### config.mk
export PLATFORM = asap7
export DESIGN_NAME = p_box_seq
export DESIGN_NICKNAME = d
export VERILOG_FILES = /design/src/rtl/p_box_seq.sv
export SDC_FILE = /design/constraint.sdc
export NUM_CORES = 1
export LEC_CHECK = 0
export BUFFER_PORTS_ARGS = -buffer_cell BUFx2_ASAP7_75t_R
export CORE_MARGIN = 2
export CORE_UTILIZATION = 40
export CORNER = WC
export CTS_CLUSTER_SIZE = 20
export DETAILED_ROUTE_END_ITERATION = 10
export GPL_ROUTABILITY_DRIVEN = 0
export PLACE_DENSITY = 0.62
export SETUP_SLACK_MARGIN = 5.0
export SYNTH_ARGS = -nofsm -noshare
export SYNTH_HDL_FRONTEND = slang
export SYNTH_SLANG_ARGS = --single-unit
### constraint.sdc
# times in ps, capacitances in fF
create_clock -name clk -period 960 [get_ports clk]
set_input_delay 192 -clock clk [delete_from_list [all_inputs] [get_ports clk]]
set_output_delay 192 -clock clk [all_outputs]
set_load 5 [all_outputs]
### src/rtl/p_box_seq.sv
// Sequential W-bit permutation box with a runtime-loadable table, applied a
// programmable number of rounds. Inverse mode is built only with P_BOX_SEQ_INV_EN.
module p_box_seq #(
   parameter int W = 8,
   parameter int IDXW = $clog2(W),
   parameter int RW = 4,
   parameter logic [W*IDXW-1:0] INIT_PERM = 24'h4F19C5
) (
   input  logic            clk,
   input  logic            rst,
   input  logic [W-1:0]    I,
   input  logic            inv,
   input  logic [RW-1:0]   rounds,
   input  logic            in_valid,
   output logic            in_ready,
   output logic [W-1:0]    O,
   output logic            out_valid,
   input  logic            out_ready,
   input  logic            cfg_we,
   input  logic [IDXW-1:0] cfg_idx,
   input  logic [IDXW-1:0] cfg_src,
   output logic            busy,
   output logic            perm_ok
);

   typedef enum logic [1:0] {IDLE, BUSY, DONE} state_t;

   state_t                   state;
   logic [W-1:0]             work;
   logic [RW-1:0]            cnt;
   logic [W-1:0][IDXW-1:0]   tbl, tbl_next;
   logic                     ok_next;
   logic [W-1:0]             fwd, step;

   assign O = work;

   // Table writes only land in IDLE, so an in-flight operation sees a fixed table.
   always_comb begin
      tbl_next = tbl;
      if (state == IDLE && cfg_we && int'(cfg_idx) < W)
         tbl_next[cfg_idx] = cfg_src;
   end

   // perm_ok is evaluated on the post-write table so it is valid right after the write edge.
   always_comb begin
      logic [W-1:0] seen;
      seen    = '0;
      ok_next = 1'b1;
      for (int k = 0; k < W; k++) begin
         if (int'(tbl_next[k]) >= W || seen[tbl_next[k]])
            ok_next = 1'b0;
         else
            seen[tbl_next[k]] = 1'b1;
      end
   end

   for (genvar k = 0; k < W; k++) begin : g_fwd
      assign fwd[k] = (int'(tbl[k]) < W) ? work[tbl[k]] : 1'b0;
   end

`ifdef P_BOX_SEQ_INV_EN
   logic         inv_r;
   logic [W-1:0] bwd;

   for (genvar j = 0; j < W; j++) begin : g_bwd
      logic [W-1:0] hit;
      for (genvar k = 0; k < W; k++) begin : g_hit
         assign hit[k] = work[k] & (tbl[k] == IDXW'(j));
      end
      assign bwd[j] = |hit;
   end

   assign step = inv_r ? bwd : fwd;
`else
   logic unused_inv;
   assign unused_inv = inv;
   assign step = fwd;
`endif

   always_ff @(posedge clk) begin
      if (rst) begin
         state     <= IDLE;
         work      <= '0;
         cnt       <= '0;
         tbl       <= INIT_PERM;
         perm_ok   <= 1'b1;
         in_ready  <= 1'b1;
         out_valid <= 1'b0;
         busy      <= 1'b0;
`ifdef P_BOX_SEQ_INV_EN
         inv_r     <= 1'b0;
`endif
      end else begin
         tbl     <= tbl_next;
         perm_ok <= ok_next;
         case (state)
            IDLE: if (in_valid) begin
               work     <= I;
               cnt      <= rounds;
`ifdef P_BOX_SEQ_INV_EN
               inv_r    <= inv;
`endif
               in_ready <= 1'b0;
               busy     <= 1'b1;
               if (rounds == '0) begin
                  state     <= DONE;
                  out_valid <= 1'b1;
               end else begin
                  state <= BUSY;
               end
            end
            BUSY: begin
               work <= step;
               cnt  <= cnt - RW'(1);
               if (cnt == RW'(1)) begin
                  state     <= DONE;
                  out_valid <= 1'b1;
               end
            end
            DONE: if (out_ready) begin
               state     <= IDLE;
               out_valid <= 1'b0;
               in_ready  <= 1'b1;
               busy      <= 1'b0;
            end
            default: state <= IDLE;
         endcase
      end
   end

endmodule
==> impl_metrics.toml, run 1 <==
[outcome]
status = "complete, no violations"

[sta]
drv_slew = 0
clock_skew_ps = 5.687
whs_ps = 103.3
fmax_ghz = 1.432
setup_tns_ps = 0
max_slew.worst_pin.slew_ps = 193.9
period_minus_slack_ps = 698.5
final-hold-violation-count = 0
setup_slack_ps = 261.5
fin_crit_sh_pct = 72.76
setup_violations = 0
rsz0062_at_grt = "false"
slew_headroom_pct = 39.39

[worst_setup_path]
cp_slowest_cell = "INVx1"
crit_fanout = 11
critPathCapture = "perm_ok"
path_delay_family = "simple AND/OR/NAND/NOR gates"
arrival_ps = 783
start_kind = "input pin"
critPathLaunch = "cfg_src[0]"
r2r_cells = 9
path_buf_inv = 2
r2r_slack_ps = 272
r2r_end = "perm_ok"
path_cells = "BUFx2 -> INVx1 -> NAND2x1 -> OR3x1 -> OA211x2 -> OA211x2 -> AND3x1 -> OR3x1 -> OR5x1 -> AO31x2"
cp-end-kind = "flop"
crit_cells = 10
crit_type = "input pin to flop"
r2r_start = "state[0]"
cp_data_required_time_ps = 1044
cp_slowest_stage_delay_ps = 88

[finish]
nets = 660
drive_above_1_share_pct = 28.89
multi_input_area_sq_um = 48.71
syn2layout_area_growth_pct = 3.251
fillCellCount = 884
final_common_cell = "NAND2x1"
final_util_pct = 42.79
diodes = 0
area.sequential_sq_um = 12.25
layout_common_cells = "NAND2x1, INVx1, AO21x1"

[logic_synthesis]
netlist.area_leader.share_pct = 17.97
synth_cell_types = 35
ys_ff_latch = 42
synth_seq_area_share_pct = 17.97
synth_nets = 674
synthTopCellsByArea = "DFFHQNx1, NAND2x1, OA211x2"
ys_warn_count = 1
avgSynthCellArea_sq_um = 0.1049
syn_inst = 650
synth_top_cell_by_area = "DFFHQNx1"
syn-cell-area_sq_um = 68.16

[routing]
m4WireLength_microns = 187
vias = 6070
route.detailed.wl_per_inst_microns = 2.525
wl_m3_microns = 942
detail-route-antenna-nets = 0
dr.pass1.iters = 5
drc = 0
wl_m2_microns = 633
wl_microns = 1846
viasPerCell = 8.304
dr.first_iter.drc_count = 157

[clock_tree]
ctsHoldBuffers = 0
cts_setup_buffers = 0
cts_made_buffers = 5
cts_tree = "built"
max-clock-path-buffers = 2
cts-htree-levels = 2
clk_latency_ps = 84
cts_resized = 0
clk_pin_slew_ps = 41
cts-root-buf = "BUFx4"
clock-sinks = 42

[die]
start_util_pct = 41.45
die_w_microns = 17.05
ios = 36
die_h_microns = 17.05
row_count = 47
design.die.area_sq_um = 290.8
core-area_sq_um = 164.5

[power]
irDropWorstVdd_mv = 0.6922
cellPowerDensity_mw_per_mm2 = 2151
power_leakage_nw = 905.7
fin_total_pwr_uw = 151.4

[hold_path]
hold_class = "flop to flop"

[placement]
place_hpwl_microns = 1440
place_worst_setup_slack_ps = 179.5
io_buffer_count = 34

[grt]
grt_pass1_vias = 5507
grt_max_degree = 22
overflow = 0
grt_use_total_pct = 7.521
grt_pass1_wl_microns = 2812

[flow_run]
cap_violations = 0
-- through the flow --
step	std cells	area [sq um]
finish	731	70.38
global route	731	70.38
CTS	731	70.38
detailed placement	723	69.11
global placement	723	69.11
floorplan	650	68.16
-- worst min path at each step --
stage / depth (start not counted) / endpoint / slack, ps / from
after floorplan: 2 / in_ready / 104 / in_ready
after global placement: 3 / busy / 102 / busy
after detailed placement: 3 / busy / 103 / busy
after CTS: 3 / busy / 104 / busy
after global routing: 3 / busy / 113 / busy
final: 3 / busy / 103 / busy
-- layout make-up --
| type | count | share of cell area (%) |
|---|---|---|
| Multi-Input combinational cell | 488 | 69.21 |
| Sequential cell | 42 | 17.40 |
| Tap cell | 94 | 3.895 |
| Inverter | 62 | 3.853 |
| Timing Repair Buffer | 37 | 3.833 |
| Clock buffer | 8 | 1.802 |
-- routing by layer --
metal / track usage (%) / vias to the layer above / share of wire, %
M2: 15.83 / 3256 / 34
M5: 2.086 / 0 / 4.5
M4: 1.694 / 61 / 10
M1: - / 2308 / -
M7: 0 / - / 0
M3: 16.43 / 445 / 51
M6: 0 / 0 / 0
-- kinds of logic after synthesis --
family,synth area share (%)
xor+xnor,0.7059
buf+inv,10.57
compound gates,27.55
flops,17.97
simple gates,43.21
-- report_power, final --
part	internal (mW)	total, mW	switching (mW)
clock network	0.0204	0.0354	0.0149
registers	0.0463	0.0533	0.00681
logic	0.0293	0.0627	0.0327
-- sequential cells by signal, indices dropped and copies added (netlist names) --
signal / flops
out_valid: 1
tbl: 24
perm_ok: 1
busy: 1
in_ready: 1
state: 2
cnt: 4
O: 8
-- synthesized netlist by cell type --
| cell | count |
|---|---|
| NAND2x1 | 72 |
| INVx1 | 62 |
| BUFx2 | 52 |
| AO21x1 | 49 |
| OR3x1 | 46 |
| AND3x1 | 42 |
| DFFHQNx1 | 42 |
| OA211x2 | 40 |
| AND2x2 | 36 |
| OA21x2 | 32 |
| AND4x1 | 28 |
| OR4x1 | 27 |
| NOR2x1 | 22 |
| OR2x2 | 19 |
| OAI21x1 | 16 |
| OR5x1 | 10 |
| AO221x1 | 9 |
| AOI21x1 | 7 |
| AO22x1 | 6 |
| AND5x1 | 4 |
| AO32x1 | 3 |
| AOI22x1 | 3 |
| BUFx3 | 3 |
| BUFx6f | 3 |
| NAND3x1 | 3 |
| OA33x2 | 3 |
| AND5x2 | 2 |
| XNOR2x2 | 2 |
| AND2x4 | 1 |
| AO31x2 | 1 |
| AOI211x1 | 1 |
| NAND2x2 | 1 |
| OAI22x1 | 1 |
| OR4x2 | 1 |
| XOR2x2 | 1 |
-- worst register-to-register path: cells and delay by family, from the launching register on --
family / cells / stage delay, ps
AOI/OAI and AO/OA: 2 / 105
DFF: 1 / 147
and+or+nand+nor: 7 / 418
Note: power is estimated with default switching activity, not from simulation.
==> run 2, diff against run 1 <==
- ABC_AREA: default -> 1
- PLACE_DENSITY: 0.62 -> 0.64
- clock period: 960 -> 580 ps (I/O delays scaled with it)
==> run 2 against run 1 <==
Net effect:
- the flow now finishes with violations (setup timing)
- flip-flop and latch count did not move
- critical path depth is 7 higher
- global-route usage down 0.75 points
- clock skew is 0.21 ps higher
- clock-buffer cell count down 2
- sequential share of layout area down 3.6 points
- first-iteration DRC count shrank 56%
- critical path type is now flop to flop
- largest power group unchanged
==> impl_metrics.toml, run 2 <==
[outcome]
status = "finished, violations left"
violations = "setup timing"

[placement]
io_buffer_count = 34
place_hpwl_microns = 1466
placed_cell_area_sq_um = 86.52
placed_cells = 875
place_worst_setup_slack_ps = -91.80

[routing]
dr.pass1.iters = 4
viasPerCell = 6.757
vias = 6007
wl_microns = 1747
m4WireLength_microns = 150
wl_m3_microns = 876
detail-route-antenna-nets = 0
route.detailed.wl_per_inst_microns = 1.965
dr.first_iter.drc_count = 69
wl_m2_microns = 677
drc = 0

[worst_setup_path]
crit_fanout = 8
cp_slowest_cell = "DFFHQNx1"
r2r_cells = 17
path_buf_inv = 4
path_cells = "NAND2x2 -> NOR2x2 -> BUFx6f -> BUFx3 -> NOR2x2 -> INVx1 -> OAI21x1 -> NAND2x1 -> OAI21x1 -> NOR3x1 -> BUFx2 -> NAND3x1 -> OAI22x1 -> NOR2x1 -> NAND2x1 -> NAND3x1 -> OAI21x1"
crit_type = "flop to flop"
path_delay_family = "simple AND/OR/NAND/NOR gates"
cp-end-kind = "flop"
crit_cells = 17
arrival_ps = 712
cp_slowest_stage_delay_ps = 115
cp_data_required_time_ps = 662
start_kind = "flop"
crit_top_cell = "OAI21x1"

[clock_tree]
clk_latency_ps = 85
clock-sinks = 42
cts-htree-levels = 2
max-clock-path-buffers = 2
cts_made_buffers = 5
cts_tree = "built"
cts-root-buf = "BUFx4"
ctsHoldBuffers = 0
clk_pin_slew_ps = 41

[logic_synthesis]
ys_top_cells_by_count = "NAND2x1, NOR2x1, INVx1"
avgSynthCellArea_sq_um = 0.1126
syn-cell-area_sq_um = 74.43
syn_inst = 661
async_flop_share_pct = 0
synth_top_cell_by_area = "DFFHQNx1"
netlist.area_leader.share_pct = 16.45
synth_cell_types = 35
ys_ff_latch = 42
synthFlopType = "DFFHQNx1"
synth.most_common_cell = "NAND2x1"
ys_warn_count = 1
synth_seq_area_share_pct = 16.45
synthTopCellsByArea = "DFFHQNx1, NAND2x1, NAND3x1"
synth_nets = 685

[power]
power_leakage_nw = 1155
fin_total_pwr_uw = 273.4
irDropWorstVdd_mv = 1.269
comb_power_share_pct = 51.5
clkPwrFrac_pct = 16.3
cellPowerDensity_mw_per_mm2 = 3084
p_int_uw = 156.6
p_sw_share_pct = 42.31
seqPwrFrac_pct = 32.2
p_sw_uw = 115.7

[hold_path]
hold_class = "input pin to flop"
min_path_cells = 3

[sta]
final-hold-violation-count = 0
max_slew.worst_pin.slew_ps = 171.5
slew_headroom_pct = 46.40
drv_slew = 0
clock_skew_ps = 5.900
setup_violations = 1
setup_slack_ps = -49.56
rsz0062_at_grt = "true"
fin_crit_sh_pct = 108.5
period_minus_slack_ps = 629.6
fmax_ghz = 1.588
setup_tns_ps = -49.56
whs_ps = 69.98

[die]
design.die.area_sq_um = 311.2
core-area_sq_um = 179.3
die_h_microns = 17.64
row_count = 49
die_w_microns = 17.64
ios = 36
start_util_pct = 41.51

[finish]
multi_input_area_sq_um = 55.39
final_area_sq_um = 88.65
drive_above_1_share_pct = 31.10
regMostFlops = "tbl"
syn2layout_area_growth_pct = 19.10
layout_common_cells = "BUFx2, NAND2x1, NOR2x1"
area.sequential_sq_um = 12.25
nets = 814
final_cells = 889
largest_reg_flops = 24
final_common_cell = "BUFx2"
final_util_pct = 49.43
fillCellCount = 920
diodes = 0

[grt]
grt_use_total_pct = 6.768
overflow = 0
grt_pass1_vias = 5685
grt_pass1_wl_microns = 2722
grt_max_degree = 19

[flow_run]
cap_violations = 0
## run 2: cell count changes after synthesis, sizes merged, moves of 31 or more
| cell | change |
|---|---|
| AND2 | -31 |
| NAND2 | +36 |
| NAND3 | +51 |
| NOR2 | +69 |
| OA211 | -34 |
| OAI21 | +34 |
| OR3 | -31 |
## run 2: logic make-up (layout without fill, tap and decap cells)
family                 Yosys count  in the layout  synth area share (%)
buffers and inverters          123            253                 9.971
and+or+nand+nor                322            322                 47.60
AOI/OAI and AO/OA              174            174                 25.97
DFF                             42             42                 16.45
## run 2: path summary, 6_finish.rpt
check | from | end | slack, ps
min reg2reg | busy | busy | 99
max reg2reg | state[1] | perm_ok | -50
max | state[1] | perm_ok | -50
min | I[1] | O[1] | 70
## run 2: final cells by class
cell class	count	share of cell area [%]
Inverter	87	4.605
Multi-Input combinational cell	496	62.48
Clock inverter	2	0.2138
Tap cell	98	3.224
Timing Repair Buffer	158	14.85
Sequential cell	42	13.82
Clock buffer	6	0.8059
## run 2: metal layers
layer | vias to the layer above | GRT usage (%) | part of all wire, %
M7 | - | 0 | 0
M6 | 0 | 0 | 0
M5 | 0 | 1.400 | 2.4
M4 | 37 | 1.436 | 8.6
M3 | 303 | 14.20 | 50
M2 | 3214 | 15.52 | 39
M1 | 2453 | - | -
## run 2: worst reg2reg max path: stages, from the launching register on
cell      delay [ps]
DFFHQNx1         115
NAND2x2           40
NOR2x2            27
BUFx6f            39
BUFx3             39
NOR2x2            18
INVx1             21
OAI21x1           21
NAND2x1           31
OAI21x1           52
NOR3x1            44
BUFx2             42
NAND3x1           27
OAI22x1           27
NOR2x1            23
NAND2x1           17
NAND3x1           29
OAI21x1           17
## run 2: repair_timing
item | 4_1_cts | 5_1_grt
setup buffers | 4 | 2
setup endpoints to repair | 1 | 1
resized for setup | 13 | 0
pin swaps | 18 | 1
hold endpoints to repair | 0 | 0
## run 2: power groups by stage
stage | registers [mW] | logic (mW) | clock network (mW)
after global routing | 0.0885 | 0.147 | 0.0473
after CTS | 0.0879 | 0.140 | 0.0450
after floorplan | 0.0850 | 0.115 | 0
after global placement | 0.0906 | 0.135 | 0
after detailed placement | 0.0907 | 0.137 | 0
final | 0.0881 | 0.141 | 0.0445
==> run 3, diff against run 2 <==
--- a/config.mk
+++ b/config.mk
@@ -6,5 +6,4 @@
 export NUM_CORES = 1
 export LEC_CHECK = 0
-export ABC_AREA = 1
 export BUFFER_PORTS_ARGS = -buffer_cell BUFx2_ASAP7_75t_R
 export CORE_MARGIN = 2
==> constraint.sdc (replaced) <==
# times in ps, capacitances in fF
create_clock -name clk -period 580 [get_ports clk]
set_input_delay 116 -clock clk [delete_from_list [all_inputs] [get_ports clk]]
set_output_delay 116 -clock clk [all_outputs]
set_load 10 [all_outputs]
==> run 3 against run 2 <==
Net effect:
- the run still ends with setup timing unresolved
- largest cell class unchanged
- highest routed layer is now M6
- clock power increased by 19%
- sequential power decreased by 2%
- largest power group unchanged
- worst setup slack improved by 29 ps
- clock skew decreased by 1.4 ps
- sequential share of layout area increased by 1.5 points
- design area decreased by 9.7%
- critical path depth decreased by 7
==> impl_metrics.toml, run 3 (synthesized netlist as in run 1, its figures left out) <==
[power]
power_leakage_nw = 1128
cellPowerDensity_mw_per_mm2 = 3313
irDropWorstVdd_mv = 1.013
fin_total_pwr_uw = 265.1

[finish]
final_util_pct = 48.65
drive_above_1_share_pct = 40.75
nets = 769
diodes = 0
syn2layout_area_growth_pct = 17.39
regMostFlops = "tbl"
largest_reg_flops = 24
final_common_cell = "BUFx2"
final_area_sq_um = 80.02
fillCellCount = 895
layout_common_cells = "BUFx2, NAND2x1, INVx1"

[hold_path]
min_path_cells = 4
hp-start = "out_ready"
hold_class = "input pin to flop"
hold_path_end = "busy"

[routing]
top_layer_used = "M6"
route.detailed.wl_per_inst_microns = 2.305
wl_m2_microns = 687
wl_microns = 1936
detail-route-antenna-nets = 0
wl_m3_microns = 959
dr.pass1.iters = 4
viasPerCell = 7.833
m4WireLength_microns = 239
dr.first_iter.drc_count = 208
vias = 6580
drc = 0

[die]
design.die.area_sq_um = 290.8
row_count = 47
die_w_microns = 17.05
start_util_pct = 41.45
ios = 36
core-area_sq_um = 164.5
die_h_microns = 17.05

[worst_setup_path]
arrival_ps = 688
crit_type = "flop to flop"
r2r_cells = 10
crit_fanout = 6
start_kind = "flop"
cp-end-kind = "flop"
r2r_start = "state[0]"
cp_data_required_time_ps = 667
r2r_slack_ps = -21
critPathLaunch = "state[0]"
r2r_end = "perm_ok"

[flow_run]
cap_violations = 0

[grt]
grt_pass1_vias = 5832
grt_pass1_wl_microns = 2962
grt_use_total_pct = 7.973
grt_max_degree = 19
overflow = 0

[clock_tree]
ctsHoldBuffers = 0
cts_tree = "built"
cts_setup_buffers = 0
cts_made_buffers = 5
clk_latency_ps = 86
cts-root-buf = "BUFx4"
clk_pin_slew_ps = 41
max-clock-path-buffers = 2
clock-sinks = 42
cts-htree-levels = 2

[sta]
fmax_ghz = 1.665
period_minus_slack_ps = 600.7
slew_headroom_pct = 43.79
drv_slew = 0
fin_crit_sh_pct = 103.6
setup_violations = 1
clock_skew_ps = 4.470
rsz0062_at_grt = "true"
setup_slack_ps = -20.68
final-hold-violation-count = 0
max_slew.worst_pin.slew_ps = 179.9

[placement]
io_buffer_count = 34
place_hpwl_microns = 1585
place_worst_setup_slack_ps = -40.36
placed_cell_area_sq_um = 78.76

[outcome]
status = "finished, violations left"
violations = "setup timing"
-- run 3: area by class of cell --
cell class                 count  area (sq um)  area share, %
sequential                    42         12.25          15.31
tap                           94         2.741          3.426
clock buffer                   7         1.021          1.276
timing repair buffer         146         12.31          15.38
inverter                      62         2.712          3.389
multi-input combinational    488         48.92          61.13
clock inverter                 1       0.07290        0.09111
-- run 3: worst max-delay path by stage --
| stage | endpoint | slack, ps | depth (start not counted) |
|---|---|---|---|
| 2_1_floorplan | perm_ok | 5 | 9 |
| 3_3_place_gp | perm_ok | -35 | 11 |
| 3_5_place_dp | perm_ok | -40 | 11 |
| 4_1_cts | perm_ok | -20 | 11 |
| 5_1_grt | perm_ok | -33 | 11 |
| 6_report | perm_ok | -21 | 10 |
-- run 3: power breakdown --
group          internal [mW]  total (mW)  switching (mW)
registers             0.0767      0.0865         0.00969
clock network         0.0276      0.0531          0.0254
logic                 0.0595       0.126          0.0651
total                  0.164       0.265           0.100
-- run 3: what timing repair did --
item	4_1_cts	5_1_grt
pin swaps	3	4
gates resized for setup	2	9
setup endpoints to repair	1	1
-- run 3: routing by layer --
metal | vias up | track usage, %
M7 | - | 0
M6 | 0 | 0
M5 | 4 | 1.297
M4 | 43 | 1.968
M3 | 500 | 16.85
M2 | 3507 | 18.07
M1 | 2526 | -
-- run 3: worst max-delay path, cell delays in order, from the launching register on --
cell      delay (ps)
DFFHQNx1         115
BUFx3             46
NAND2x2           15
OR4x2             74
OR3x1             50
OA211x2           67
OA211x2           63
OA211x2           57
AO221x1           47
AND4x1            35
AO31x2            29
-- run 3: stage by stage --
stage,TNS [ps],hold WS (ps),std cells
floorplan,0,103.7,650
global placement,-35.17,101.8,832
detailed placement,-40.36,101.0,832
CTS,-19.51,69.98,840
global route,-32.78,72.17,840
finish,-20.68,72.52,840
